==> config.mk <==
export PLATFORM = ihp-sg13g2
export DESIGN_NAME = bullet_sched
export DESIGN_NICKNAME = d
export VERILOG_FILES = /design/src/rtl/game_pkg.sv /design/src/rtl/prio_enc.sv /design/src/rtl/bullet_sched.sv
export SDC_FILE = /design/constraint.sdc
export NUM_CORES = 1
export LEC_CHECK = 0
export CORE_UTILIZATION = 58
export CTS_BUF_LIST = sg13g2_buf_2 sg13g2_buf_4 sg13g2_buf_8
export CTS_CLUSTER_DIAMETER = 80
export DETAILED_ROUTE_END_ITERATION = 8
export DONT_BUFFER_PORTS = 1
export GPL_ROUTABILITY_DRIVEN = 0
export GPL_TIMING_DRIVEN = 0
export PLACE_DENSITY = 0.81
export SLEW_MARGIN = 10
export SYNTH_ARGS = -nofsm -noshare
export SYNTH_HDL_FRONTEND = slang
export SYNTH_HIERARCHICAL = 1
export SYNTH_SLANG_ARGS = --single-unit
==> constraint.sdc <==
create_clock -name clk -period 4.1 [get_ports clk]
set_input_delay 0 -clock clk [delete_from_list [all_inputs] [get_ports clk]]
set_output_delay 0 -clock clk [all_outputs]
set_load 0.03 [all_outputs]
==> src/rtl/game_pkg.sv <==
// Shared game definitions: scheduler FSM states, screen geometry and the
// 10-bit coordinate type used by every sprite block.
package game_pkg;

   typedef logic [9:0] coord_t;

   localparam int SCREEN_TOP_Y    = 31;
   localparam int SCREEN_BOTTOM_Y = 511;
   localparam int SCREEN_X_MIN    = 144;
   localparam int SCREEN_X_MAX    = 783;

   localparam int COOL_W = 8;

   typedef enum logic [1:0] {
      ST_IDLE   = 2'd0,
      ST_RUN    = 2'd1,
      ST_PAUSED = 2'd2
   } sched_state_e;

   typedef struct packed {
      sched_state_e        state;
      logic                pending;
      logic [COOL_W-1:0]   cooldown;
   } sched_dbg_t;

endpackage

==> src/rtl/prio_enc.sv <==
// Lowest-index-first priority encoder with a valid flag; used to pick a free
// bullet slot.
module prio_enc #(
   parameter int N = 5,
   parameter int W = (N > 1) ? $clog2(N) : 1
) (
   input  logic [N-1:0] i_req,
   output logic [W-1:0] o_idx,
   output logic         o_valid
);

   // Scanning downward lets the lowest requesting index win the last write.
   always_comb begin
      o_idx   = '0;
      o_valid = 1'b0;
      for (int i = N - 1; i >= 0; i--) begin
         if (i_req[i]) begin
            o_idx   = W'(i);
            o_valid = 1'b1;
         end
      end
   end

endmodule

==> src/rtl/bullet_sched.sv <==
// Bullet slot scheduler: allocates, moves and retires player bullets on each
// motion tick. Define BULLET_AUTOFIRE_EN for hold-to-fire behaviour.
module bullet_sched
   import game_pkg::*;
#(
   parameter int NSLOTS   = 5,
   parameter int COOLDOWN = 8,
   parameter int SPEED    = 4,
   parameter int TOP_Y    = SCREEN_TOP_Y,
   parameter int SPAWN_Y  = 440
) (
   input  logic                  clk,
   input  logic                  rst,
   input  logic                  tick,
   input  logic                  game_active,
   input  logic                  pause,
   input  logic                  fire,
   input  logic [9:0]            p_x,
   input  logic [NSLOTS-1:0]     b_hit,
   output logic [NSLOTS-1:0]     b_active,
   output logic [10*NSLOTS-1:0]  b_x,
   output logic [10*NSLOTS-1:0]  b_y,
   output logic                  spawn,
   output logic [7:0]            drop_cnt,
   output sched_dbg_t            dbg
);

   localparam int     IDX_W      = (NSLOTS > 1) ? $clog2(NSLOTS) : 1;
   localparam coord_t RETIRE_LIM = coord_t'(TOP_Y + SPEED);

   sched_state_e      r_state, w_state_nxt;
   logic              w_run;

   logic [NSLOTS-1:0] r_active, w_active_nxt;
   coord_t            r_x     [NSLOTS];
   coord_t            r_y     [NSLOTS];
   coord_t            w_x_nxt [NSLOTS];
   coord_t            w_y_nxt [NSLOTS];
   logic              r_pending, w_pending_nxt;
   logic [COOL_W-1:0] r_cooldown, w_cool_nxt;
   logic              r_spawn, w_spawn_nxt;
   logic [7:0]        r_drop, w_drop_nxt;
   logic              r_fire_q;

   logic              w_fire_rise, w_fire_set, w_req;
   logic [NSLOTS-1:0] w_free_req;
   logic [IDX_W-1:0]  w_free_idx;
   logic              w_free_vld;

   always_ff @(posedge clk or negedge rst) begin
      if (!rst) r_state <= ST_IDLE;
      else      r_state <= w_state_nxt;
   end

   always_comb begin
      w_state_nxt = r_state;
      w_run       = 1'b0;
      case (r_state)
         ST_IDLE:   if (game_active) w_state_nxt = ST_RUN;
         ST_RUN: begin
            w_run = 1'b1;
            if (pause) w_state_nxt = ST_PAUSED;
         end
         ST_PAUSED: if (!pause) w_state_nxt = ST_RUN;
         default:   w_state_nxt = ST_IDLE;
      endcase
      if (!game_active) w_state_nxt = ST_IDLE;
   end

   assign w_fire_rise = fire & ~r_fire_q;
`ifdef BULLET_AUTOFIRE_EN
   assign w_fire_set  = w_fire_rise | (fire & (r_cooldown == '0));
`else
   assign w_fire_set  = w_fire_rise;
`endif
   // A fire edge in the tick cycle itself counts toward that tick's spawn.
   assign w_req       = r_pending | (w_run & w_fire_set);
   assign w_free_req  = ~r_active;

   prio_enc #(
      .N (NSLOTS),
      .W (IDX_W)
   ) u_free_slot (
      .i_req   (w_free_req),
      .o_idx   (w_free_idx),
      .o_valid (w_free_vld)
   );

   always_comb begin
      w_active_nxt  = r_active;
      w_x_nxt       = r_x;
      w_y_nxt       = r_y;
      w_pending_nxt = r_pending;
      w_cool_nxt    = r_cooldown;
      w_spawn_nxt   = 1'b0;
      w_drop_nxt    = r_drop;
      if (!game_active) begin
         w_active_nxt  = '0;
         w_pending_nxt = 1'b0;
         w_cool_nxt    = '0;
      end else if (w_run) begin
         w_active_nxt  = r_active & ~b_hit;
         w_pending_nxt = w_req;
         if (tick) begin
            for (int i = 0; i < NSLOTS; i++) begin
               if (r_active[i] && !b_hit[i]) begin
                  if (r_y[i] < RETIRE_LIM) w_active_nxt[i] = 1'b0;
                  else                     w_y_nxt[i] = r_y[i] - coord_t'(SPEED);
               end
            end
            if (r_cooldown != '0) w_cool_nxt = r_cooldown - COOL_W'(1);
            if (w_req && (r_cooldown == '0)) begin
               w_pending_nxt = 1'b0;
               if (w_free_vld) begin
                  w_spawn_nxt = 1'b1;
                  w_cool_nxt  = COOL_W'(COOLDOWN);
               end else if (r_drop != 8'hFF) begin
                  w_drop_nxt = r_drop + 8'd1;
               end
            end
            // The chosen slot was free before this tick, so no retire or hit competes with it.
            for (int i = 0; i < NSLOTS; i++) begin
               if (w_spawn_nxt && (i == int'(w_free_idx))) begin
                  w_active_nxt[i] = 1'b1;
                  w_x_nxt[i]      = p_x;
                  w_y_nxt[i]      = coord_t'(SPAWN_Y);
               end
            end
         end
      end
   end

   always_ff @(posedge clk or negedge rst) begin
      if (!rst) begin
         r_active   <= '0;
         r_x        <= '{default: '0};
         r_y        <= '{default: '0};
         r_pending  <= 1'b0;
         r_cooldown <= '0;
         r_spawn    <= 1'b0;
         r_drop     <= '0;
         r_fire_q   <= 1'b0;
      end else begin
         r_active   <= w_active_nxt;
         r_x        <= w_x_nxt;
         r_y        <= w_y_nxt;
         r_pending  <= w_pending_nxt;
         r_cooldown <= w_cool_nxt;
         r_spawn    <= w_spawn_nxt;
         r_drop     <= w_drop_nxt;
         r_fire_q   <= fire;
      end
   end

   for (genvar g = 0; g < NSLOTS; g++) begin : g_pack
      assign b_x[10*g +: 10] = r_x[g];
      assign b_y[10*g +: 10] = r_y[g];
   end

   assign b_active = r_active;
   assign spawn    = r_spawn;
   assign drop_cnt = r_drop;
   assign dbg      = '{state: r_state, pending: r_pending, cooldown: r_cooldown};

endmodule

==> metrics.txt, run 1 <==
# TYPE chip_impl_metric gauge
chip_impl_info{name="status",value="complete, but fails checks"} 1
chip_impl_info{name="violations",value="fanout limit"} 1
chip_impl_info{name="most_used_flip_flop_cell_after_synthesis",value="dfrbpq_1"} 1
chip_impl_metric{name="metal3WireLength",unit="um"} 9920
chip_impl_metric{name="clkSlewWorstSetupHoldPaths",unit="ns"} 0.04
chip_impl_metric{name="crit_path_max_incr_delay",unit="ns"} 0.30
chip_impl_metric{name="remaining_drc_errors",unit=""} 0
chip_impl_metric{name="seq_area",unit="um2"} 5680
chip_impl_info{name="endpoint_of_the_worst_setup_timing_path",value="r_cooldown[6]"} 1
chip_impl_metric{name="finClkSkew",unit="ns"} 0.0144
chip_impl_metric{name="maxSlewHeadroom",unit="%"} 83.4
chip_impl_metric{name="period_share",unit="%"} 58.1
chip_impl_metric{name="detailroute.via_count",unit=""} 4608
chip_impl_metric{name="power-per-cell-area",unit="nW/um2"} 230
chip_impl_metric{name="finalWirelength",unit="um"} 22600
chip_impl_metric{name="via_per_inst",unit=""} 6.80
chip_impl_metric{name="grt_start_max_net_pins",unit=""} 117
chip_impl_metric{name="cts_post_setup_buffers_inserted",unit=""} 0
chip_impl_metric{name="synthesis.area",unit="um2"} 10200
chip_impl_metric{name="areaGrowthSynthToFinish",unit="%"} 16.4
chip_impl_metric{name="timing_worst_slew_pin_value",unit="ns"} 0.417
chip_impl_metric{name="clk-insertion-delay-late",unit="ns"} 0.42
chip_impl_metric{name="postSynthRegisterBits",unit=""} 116
chip_impl_info{name="reg2reg_to",value="r_cooldown[6]"} 1
chip_impl_metric{name="cp.depth",unit=""} 13
chip_impl_metric{name="core_area",unit="um2"} 17000
chip_impl_metric{name="postSynthCellCount",unit=""} 546
chip_impl_info{name="grt_setup_unrepaired",value="false"} 1
chip_impl_metric{name="post-route-min-period",unit="ns"} 2.38
chip_impl_metric{name="tap_cells",unit=""} 0
chip_impl_info{name="crit_path_frequent_cell",value="buf_1"} 1
chip_impl_info{name="cp-startpoint",value="r_state[0]"} 1
chip_impl_metric{name="cts_buffer_depth",unit=""} 3
chip_impl_metric{name="initial_utilization",unit="%"} 60.1
chip_impl_metric{name="internal_reg_to_reg_setup_slack",unit="ns"} 1.72
chip_impl_metric{name="layout.core_utilization",unit="%"} 70.0
chip_impl_metric{name="slew_viol_final",unit=""} 0
chip_impl_metric{name="r2r_cells",unit=""} 13
chip_impl_info{name="timing.critical_path.cells",value="nor2b_1 > buf_4 > buf_1 > and3_1 > buf_2 > buf_4 > buf_1 > buf_2 > buf_1 > buf_2 > buf_1 > nand4_1 > o21ai_1"} 1
chip_impl_metric{name="fanout_violations",unit=""} 1
chip_impl_metric{name="dp_hpwl",unit="um"} 15500
chip_impl_metric{name="wire_length_of_the_first_global_routing_pass",unit="um"} 33900
chip_impl_metric{name="worst_ir_drop_vdd",unit="V"} 0.00248
chip_impl_metric{name="n_fill_cell",unit=""} 716
chip_impl_info{name="clockRootBuffer",value="buf_4"} 1
chip_impl_info{name="critical_setup_path_kind",value="register to register"} 1
chip_impl_metric{name="ys_seq_area_share",unit="%"} 55.5
chip_impl_metric{name="cts_made_buffers",unit=""} 49
chip_impl_metric{name="fp.dieW",unit="um"} 168
chip_impl_metric{name="metal4_wirelength",unit="um"} 881
chip_impl_metric{name="power.leakage",unit="nW"} 410
chip_impl_metric{name="detail_route.wl_per_cell",unit="um"} 33.4
chip_impl_metric{name="ctsHtreeMaxLevel",unit=""} 5
chip_impl_metric{name="multi_input_combinational_cell_area",unit="um2"} 4040
chip_impl_metric{name="synth_cell_types",unit=""} 33
chip_impl_metric{name="setup_violations",unit=""} 0
chip_impl_metric{name="portBuffers",unit=""} 0
chip_impl_info{name="critical_r2r_launch",value="r_state[0]"} 1
chip_impl_metric{name="layout.nets",unit=""} 689
chip_impl_info{name="critPathTopFamily",value="buffers and inverters"} 1
chip_impl_metric{name="antenna-diode-count",unit=""} 0
chip_impl_info{name="setup.worst_path.start_class",value="register"} 1
chip_impl_metric{name="wirelength_metal2",unit="um"} 11800
chip_impl_metric{name="grt_util_all_layers",unit="%"} 10.6
chip_impl_metric{name="hold-path-cell-count",unit=""} 4
chip_impl_metric{name="maxCapViolations",unit=""} 0
chip_impl_metric{name="setup_tns",unit="ns"} 0
chip_impl_metric{name="final_layout_size_suffix_gt1_share",unit="%"} 10.9
chip_impl_metric{name="synthesis.yosys.warnings",unit=""} 4
chip_impl_metric{name="first_global_vias",unit=""} 4449
chip_impl_info{name="worst_setup_path_end_kind",value="register"} 1
chip_impl_metric{name="rows",unit=""} 34
chip_impl_metric{name="fp.dieH",unit="um"} 168
chip_impl_metric{name="drt-pass1-iter-count",unit=""} 4
chip_impl_info{name="hold_class",value="input port to register"} 1
chip_impl_metric{name="cts.sink_count",unit=""} 116
chip_impl_info{name="critPathSlowestCell",value="dfrbpq_1"} 1
chip_impl_metric{name="total_global_routing_overflow",unit=""} 0
chip_impl_metric{name="critical_path_buf_inv_count",unit=""} 9
chip_impl_metric{name="synth_area_per_cell",unit="um2"} 18.7
chip_impl_metric{name="ioPinCount",unit=""} 146
chip_impl_metric{name="critical_path_fanouts_max",unit=""} 8
chip_impl_info{name="cts_tree",value="built"} 1
chip_impl_metric{name="worstPathRequired",unit="ns"} 4.39
chip_impl_metric{name="antenna_violations_before_repair",unit=""} 0
chip_impl_metric{name="final_antenna_net_count",unit=""} 0
chip_impl_metric{name="timing.fmax",unit="GHz"} 0.420
chip_impl_metric{name="detail_route.iter0.violations",unit=""} 340
chip_impl_metric{name="timing.critical_path.arrival",unit="ns"} 2.67
chip_impl_metric{name="hold_violations",unit=""} 0
chip_impl_metric{name="floorplan.die_area",unit="um2"} 28200
## logic make-up (layout without fill, tap and decap cells)
kind of cell / count (synthesis) / in the layout / synth area share, %
and+or+nand+nor: 197 / 197 / 18.6
DFF: 116 / 116 / 55.5
AOI/OAI and AO/OA: 98 / 98 / 9.27
buffers and inverters: 66 / 189 / 5.00
muxes: 55 / 55 / 9.75
xor gates and xnor gates: 13 / 13 / 1.84
other: 1 / 10 / 0.0709
## final cells by class
| class | count | area share (%) |
|---|---|---|
| Sequential cell | 116 | 47.7 |
| Multi-Input combinational cell | 363 | 33.9 |
| Clock buffer | 49 | 7.19 |
| Timing Repair Buffer | 62 | 5.83 |
| Buffer | 41 | 3.15 |
| Inverter | 25 | 1.14 |
| Tie cell | 10 | 0.609 |
| Clock inverter | 12 | 0.548 |
## registers in the layout, indices dropped and copies added (netlist names)
register    cells
drop_cnt        8
b_y            40
r_cooldown      8
b_active        5
r_fire_q        1
b_x            50
r_state         2
spawn           1
r_pending       1
## stage by stage
step / instances / hold WS [ns] / worst slack, ns / area (um2) / total power, W
2_1_floorplan: 555 / 0.0322 / 2.43 / 10300 / 0.00173
6_report: 678 / 0.0214 / 1.72 / 11900 / 0.00274
5_1_grt: 678 / 0.0366 / 1.54 / 11900 / 0.00283
3_3_place_gp: 555 / 0.0328 / 2.15 / 10300 / 0.00176
4_1_cts: 659 / 0.00840 / 1.28 / 11800 / 0.00274
3_5_place_dp: 571 / 0.0327 / 1.73 / 10400 / 0.00177
## placed cells by master (no fill, tap or decap)
master / count
nand3b_1: 4
or2_1: 5
nand3_1: 14
nor3_1: 12
nor4_1: 10
mux2_1: 55
xnor2_1: 6
dlygate4sd3_1: 27
inv_1: 37
nand2b_2: 2
nand2b_1: 14
and2_1: 7
nor2_1: 38
or3_1: 7
dfrbpq_1: 116
and3_1: 2
nor2b_2: 1
nor2_2: 2
buf_8: 17
nand2_1: 28
o21ai_1: 44
tielo: 10
nor4_2: 3
xor2_1: 7
a21o_1: 16
buf_4: 39
a21oi_1: 37
or4_1: 8
and4_1: 7
buf_2: 10
buf_1: 59
a22oi_1: 1
nor2b_1: 17
nand4_1: 16
## synthesized netlist by cell type (8+ instances only)
library cell	number	area, um2
dfrbpq_1	116	5680
mux2_1	55	998
o21ai_1	44	399
nor2_1	38	276
a21oi_1	37	336
nand2_1	28	203
inv_1	25	136
buf_1	24	174
nor2b_1	17	154
a21o_1	16	203
nand4_1	16	174
nand2b_1	14	127
nand3_1	14	127
nor3_1	12	109
buf_2	10	90.7
nor4_1	10	109
or4_1	8	116
## report_power, final
group	internal, W	switching (W)
registers	0.00158	0.0000757
clock network	0.000587	0.000360
logic	0.0000584	0.0000768
## what timing repair did
item | in CTS | in global routing
endpoints found under the setup margin | 0 | 0
hold buffers | 27 | 0
resized for setup | 0 | 0
endpoints found under the hold margin | 205 | 0
## routing by layer
metal / vias up / track usage (%) / part of all wire [%]
Metal1: 2240 / - / -
Metal2: 2185 / 27.7 / 52
Metal4: 4 / 0.0969 / 3.9
Metal5: - / 0 / 0.049
Metal3: 179 / 15.9 / 44
## tightest hold or removal path, delay by kind of cell
kind                   cells  cell delay (ns)
AND/OR/NAND/NOR            1             0.03
AO/OA/AOI/OAI              2             0.20
buffers and inverters      1             0.17
## how the worst min path moves through the flow
stage | end | slack [ns] | from
CTS | b_active[4] | 0.008 | tick
detailed placement | r_fire_q | 0.03 | fire
global route | b_active[4] | 0.04 | tick
global placement | r_fire_q | 0.03 | fire
floorplan | r_fire_q | 0.03 | fire
finish | b_active[4] | 0.02 | tick
Power figures use the tool's default switching activity.
==> run 2: changes to the inputs <==
--- a/config.mk
+++ b/config.mk
@@ -5,14 +5,15 @@
 export SDC_FILE = /design/constraint.sdc
 export NUM_CORES = 1
 export LEC_CHECK = 0
-export CORE_UTILIZATION = 58
+export ABC_AREA = 1
+export CORE_UTILIZATION = 57
 export CTS_BUF_LIST = sg13g2_buf_2 sg13g2_buf_4 sg13g2_buf_8
 export CTS_CLUSTER_DIAMETER = 80
 export DETAILED_ROUTE_END_ITERATION = 8
 export DONT_BUFFER_PORTS = 1
 export GPL_ROUTABILITY_DRIVEN = 0
 export GPL_TIMING_DRIVEN = 0
-export PLACE_DENSITY = 0.81
+export PLACE_DENSITY = 0.83
 export SLEW_MARGIN = 10
 export SYNTH_ARGS = -nofsm -noshare
 export SYNTH_HDL_FRONTEND = slang
==> constraint.sdc (replaced) <==
create_clock -name clk -period 2.05 [get_ports clk]
set_input_delay 0 -clock clk [delete_from_list [all_inputs] [get_ports clk]]
set_output_delay 0 -clock clk [all_outputs]
set_load 0.03 [all_outputs]
==> metrics.txt, run 2 <==
# TYPE chip_impl_metric gauge
chip_impl_info{name="timing.critical_path.cells",value="inv_1 > nor2_2 > nand3_1 > nor2b_1 > nand3_1 > buf_1 > nand3_1 > buf_2 > buf_1 > nand3_1 > buf_2 > nand2_1 > nand2_1"} 1
chip_impl_metric{name="fanout_violations",unit=""} 2
chip_impl_info{name="layout.cells.most_common_list",value="nand2_1 (134), dfrbpq_1 (111), o21ai_1 (95), inv_1 (89), nor2_1 (48)"} 1
chip_impl_metric{name="ys_seq_area_share",unit="%"} 55.6
chip_impl_metric{name="post-route-min-period",unit="ns"} 1.88
chip_impl_info{name="critPathTopFamily",value="simple AND/OR/NAND/NOR gates"} 1
chip_impl_metric{name="hold-path-cell-count",unit=""} 3
chip_impl_metric{name="drt-pass1-iter-count",unit=""} 4
chip_impl_metric{name="grt_start_max_net_pins",unit=""} 117
chip_impl_metric{name="postSynthRegisterBits",unit=""} 116
chip_impl_metric{name="hold_violations",unit=""} 0
chip_impl_metric{name="areaGrowthSynthToFinish",unit="%"} 15.9
chip_impl_metric{name="clkSlewWorstSetupHoldPaths",unit="ns"} 0.04
chip_impl_metric{name="power.leakage",unit="nW"} 444
chip_impl_metric{name="clk-insertion-delay-late",unit="ns"} 0.43
chip_impl_metric{name="ioPinCount",unit=""} 146
chip_impl_metric{name="largest_reg_flops",unit=""} 50
chip_impl_metric{name="yosysTopAreaCellShare",unit="%"} 55.6
chip_impl_metric{name="first_global_vias",unit=""} 4699
chip_impl_metric{name="critical_path_buf_inv_count",unit=""} 5
chip_impl_info{name="reg2reg_to",value="b_y[7]"} 1
chip_impl_metric{name="synth_area_per_cell",unit="um2"} 15.6
chip_impl_info{name="critPathSlowestCell",value="dfrbpq_1"} 1
chip_impl_metric{name="dpl_cell_area",unit="um2"} 10400
chip_impl_info{name="status",value="complete, but fails checks"} 1
chip_impl_metric{name="fp.dieW",unit="um"} 169
chip_impl_metric{name="dp_hpwl",unit="um"} 15600
chip_impl_metric{name="n_fill_cell",unit=""} 803
chip_impl_info{name="violations",value="fanout limit"} 1
chip_impl_metric{name="timing.fmax",unit="GHz"} 0.532
chip_impl_metric{name="maxSlewHeadroom",unit="%"} 88.5
chip_impl_metric{name="cts_buffer_depth",unit=""} 3
chip_impl_metric{name="worst_ir_drop_vdd",unit="V"} 0.00804
chip_impl_metric{name="ctsHtreeMaxLevel",unit=""} 5
chip_impl_metric{name="detail_route.wl_per_cell",unit="um"} 28.6
chip_impl_metric{name="via_per_inst",unit=""} 6.29
chip_impl_metric{name="synthesis.yosys.warnings",unit=""} 4
chip_impl_metric{name="timing_worst_slew_pin_value",unit="ns"} 0.289
chip_impl_metric{name="portBuffers",unit=""} 0
chip_impl_info{name="post-synth-top-count-cell",value="nand2_1"} 1
chip_impl_metric{name="antenna-diode-count",unit=""} 0
chip_impl_metric{name="crit_path_max_incr_delay",unit="ns"} 0.28
chip_impl_info{name="worst_setup_path_end_kind",value="register"} 1
chip_impl_info{name="cts_tree",value="built"} 1
chip_impl_info{name="synth_area_leader_cell",value="dfrbpq_1"} 1
chip_impl_info{name="critical_r2r_launch",value="b_active[3]"} 1
chip_impl_metric{name="detailroute.via_count",unit=""} 4871
chip_impl_metric{name="cts_made_buffers",unit=""} 49
chip_impl_info{name="hold_path_end",value="r_state[1]"} 1
chip_impl_info{name="most_used_flip_flop_cell_after_synthesis",value="dfrbpq_1"} 1
chip_impl_metric{name="layout.core_utilization",unit="%"} 67.1
chip_impl_metric{name="period_share",unit="%"} 91.8
chip_impl_metric{name="core_area",unit="um2"} 17700
chip_impl_metric{name="rows",unit=""} 35
chip_impl_metric{name="antenna_violations_before_repair",unit=""} 0
chip_impl_metric{name="synth_cell_types",unit=""} 30
chip_impl_metric{name="maxCapViolations",unit=""} 0
chip_impl_metric{name="final_layout_size_suffix_gt1_share",unit="%"} 12.4
chip_impl_metric{name="layout.cell_area.non_filler",unit="um2"} 11900
chip_impl_metric{name="postSynthCellCount",unit=""} 655
chip_impl_metric{name="total_global_routing_overflow",unit=""} 0
chip_impl_metric{name="synthesis.area",unit="um2"} 10200
chip_impl_metric{name="setup_tns",unit="ns"} 0
chip_impl_info{name="crit_path_frequent_cell",value="nand3_1"} 1
chip_impl_metric{name="power-per-cell-area",unit="nW/um2"} 639
chip_impl_metric{name="r2r_cells",unit=""} 13
chip_impl_metric{name="layout.nets",unit=""} 785
chip_impl_metric{name="slew_viol_final",unit=""} 0
chip_impl_info{name="critical_setup_path_kind",value="register to register"} 1
chip_impl_metric{name="cp.depth",unit=""} 13
chip_impl_metric{name="remaining_drc_errors",unit=""} 0
chip_impl_info{name="synth.top_cells.by_area",value="dfrbpq_1 (56%), nand2_1 (9.6%), o21ai_1 (8.4%)"} 1
chip_impl_metric{name="timing.critical_path.arrival",unit="ns"} 2.19
chip_impl_metric{name="dp_slack",unit="ns"} 0.0903
chip_impl_metric{name="setup_violations",unit=""} 0
chip_impl_info{name="netlist_top_cells_count",value="nand2_1 (135), dfrbpq_1 (116), o21ai_1 (95)"} 1
chip_impl_info{name="hold_class",value="input port to register"} 1
chip_impl_info{name="timing.hold.worst.start",value="pause"} 1
chip_impl_metric{name="cts.sink_count",unit=""} 116
chip_impl_metric{name="worstPathRequired",unit="ns"} 2.36
chip_impl_metric{name="internal_reg_to_reg_setup_slack",unit="ns"} 0.17
chip_impl_metric{name="finClkSkew",unit="ns"} 0.00902
chip_impl_metric{name="finalWirelength",unit="um"} 22100
chip_impl_metric{name="floorplan.die_area",unit="um2"} 28500
chip_impl_info{name="setup.worst_path.start_class",value="register"} 1
chip_impl_metric{name="grt_util_all_layers",unit="%"} 10.3
chip_impl_metric{name="wire_length_of_the_first_global_routing_pass",unit="um"} 33700
chip_impl_info{name="mostFrequentLayoutCell",value="nand2_1"} 1
chip_impl_metric{name="final_antenna_net_count",unit=""} 0
chip_impl_metric{name="initial_utilization",unit="%"} 57.9
chip_impl_info{name="clockRootBuffer",value="buf_4"} 1
chip_impl_metric{name="tap_cells",unit=""} 0
chip_impl_metric{name="critical_path_fanouts_max",unit=""} 8
chip_impl_metric{name="final_critical_path_setup_slack",unit="ns"} 0.169
chip_impl_metric{name="detail_route.iter0.violations",unit=""} 235
chip_impl_metric{name="fp.dieH",unit="um"} 169
[run 2: final cells by class]
type | instances | area (um2) | share of cell area [%]
tie cells | 10 | 72.6 | 0.612
clock inverters | 12 | 65.3 | 0.551
flip-flops and latches | 116 | 5690 | 48.0
repair buffers | 49 | 615 | 5.19
plain buffers | 34 | 336 | 2.83
inverters | 79 | 437 | 3.69
clock buffers | 49 | 856 | 7.23
multi-input cells | 425 | 3780 | 31.9
[run 2: metrics by stage]
stage | std cells | power, W | hold slack [ns]
finish | 774 | 0.00757 | 0.0738
global route | 774 | 0.00792 | 0.0688
CTS | 765 | 0.00749 | -0.298
detailed placement | 683 | 0.00558 | 0.0327
global placement | 664 | 0.00548 | 0.0328
floorplan | 664 | 0.00525 | 0.0322
[run 2: worst min-delay path, delay by kind of cell]
family | cells | cell delay, ns
compound gates | 1 | 0.03
buf+inv | 2 | 0.43
[run 2: power by group]
| part | switching, W | internal (W) | total [W] |
|---|---|---|---|
| combinational | 0.000734 | 0.000559 | 0.00129 |
| clock | 0.000737 | 0.00117 | 0.00191 |
| sequential | 0.000711 | 0.00366 | 0.00437 |
| total | 0.00218 | 0.00539 | 0.00757 |
[run 2: kinds of logic after synthesis]
logic type,Yosys count,synth area share (%)
AOI/OAI and AO/OA,124,11.2
and+or+nand+nor,279,22.4
DFF,116,55.6
xor gates and xnor gates,22,3.12
other,1,0.0710
buffers and inverters,113,7.56
[run 2: worst max path at each step]
stage / start / to / slack, ns
final: b_active[3] / b_y[7] / 0.17
after global routing: r_cooldown[4] / b_x[10] / -0.01
after CTS: r_cooldown[4] / b_x[27] / 0.05
after detailed placement: r_cooldown[0] / b_x[20] / 0.09
after global placement: r_cooldown[0] / b_y[17] / 0.31
after floorplan: r_cooldown[0] / b_y[22] / 0.55
[run 2: metal layers]
metal	GRT usage, %	vias to the layer above	wire [um]
Metal2	26.9	2311	11900
Metal4	0	6	456
Metal5	0	-	52
Metal1	-	2411	-
Metal3	15.7	143	9710
[run 2: repair_timing]
item | in CTS | in global routing
setup buffers | 0 | 7
hold endpoints to repair | 190 | 116
resized for setup | 0 | 12
hold buffers | 21 | 2
endpoints found under the setup margin | 0 | 62
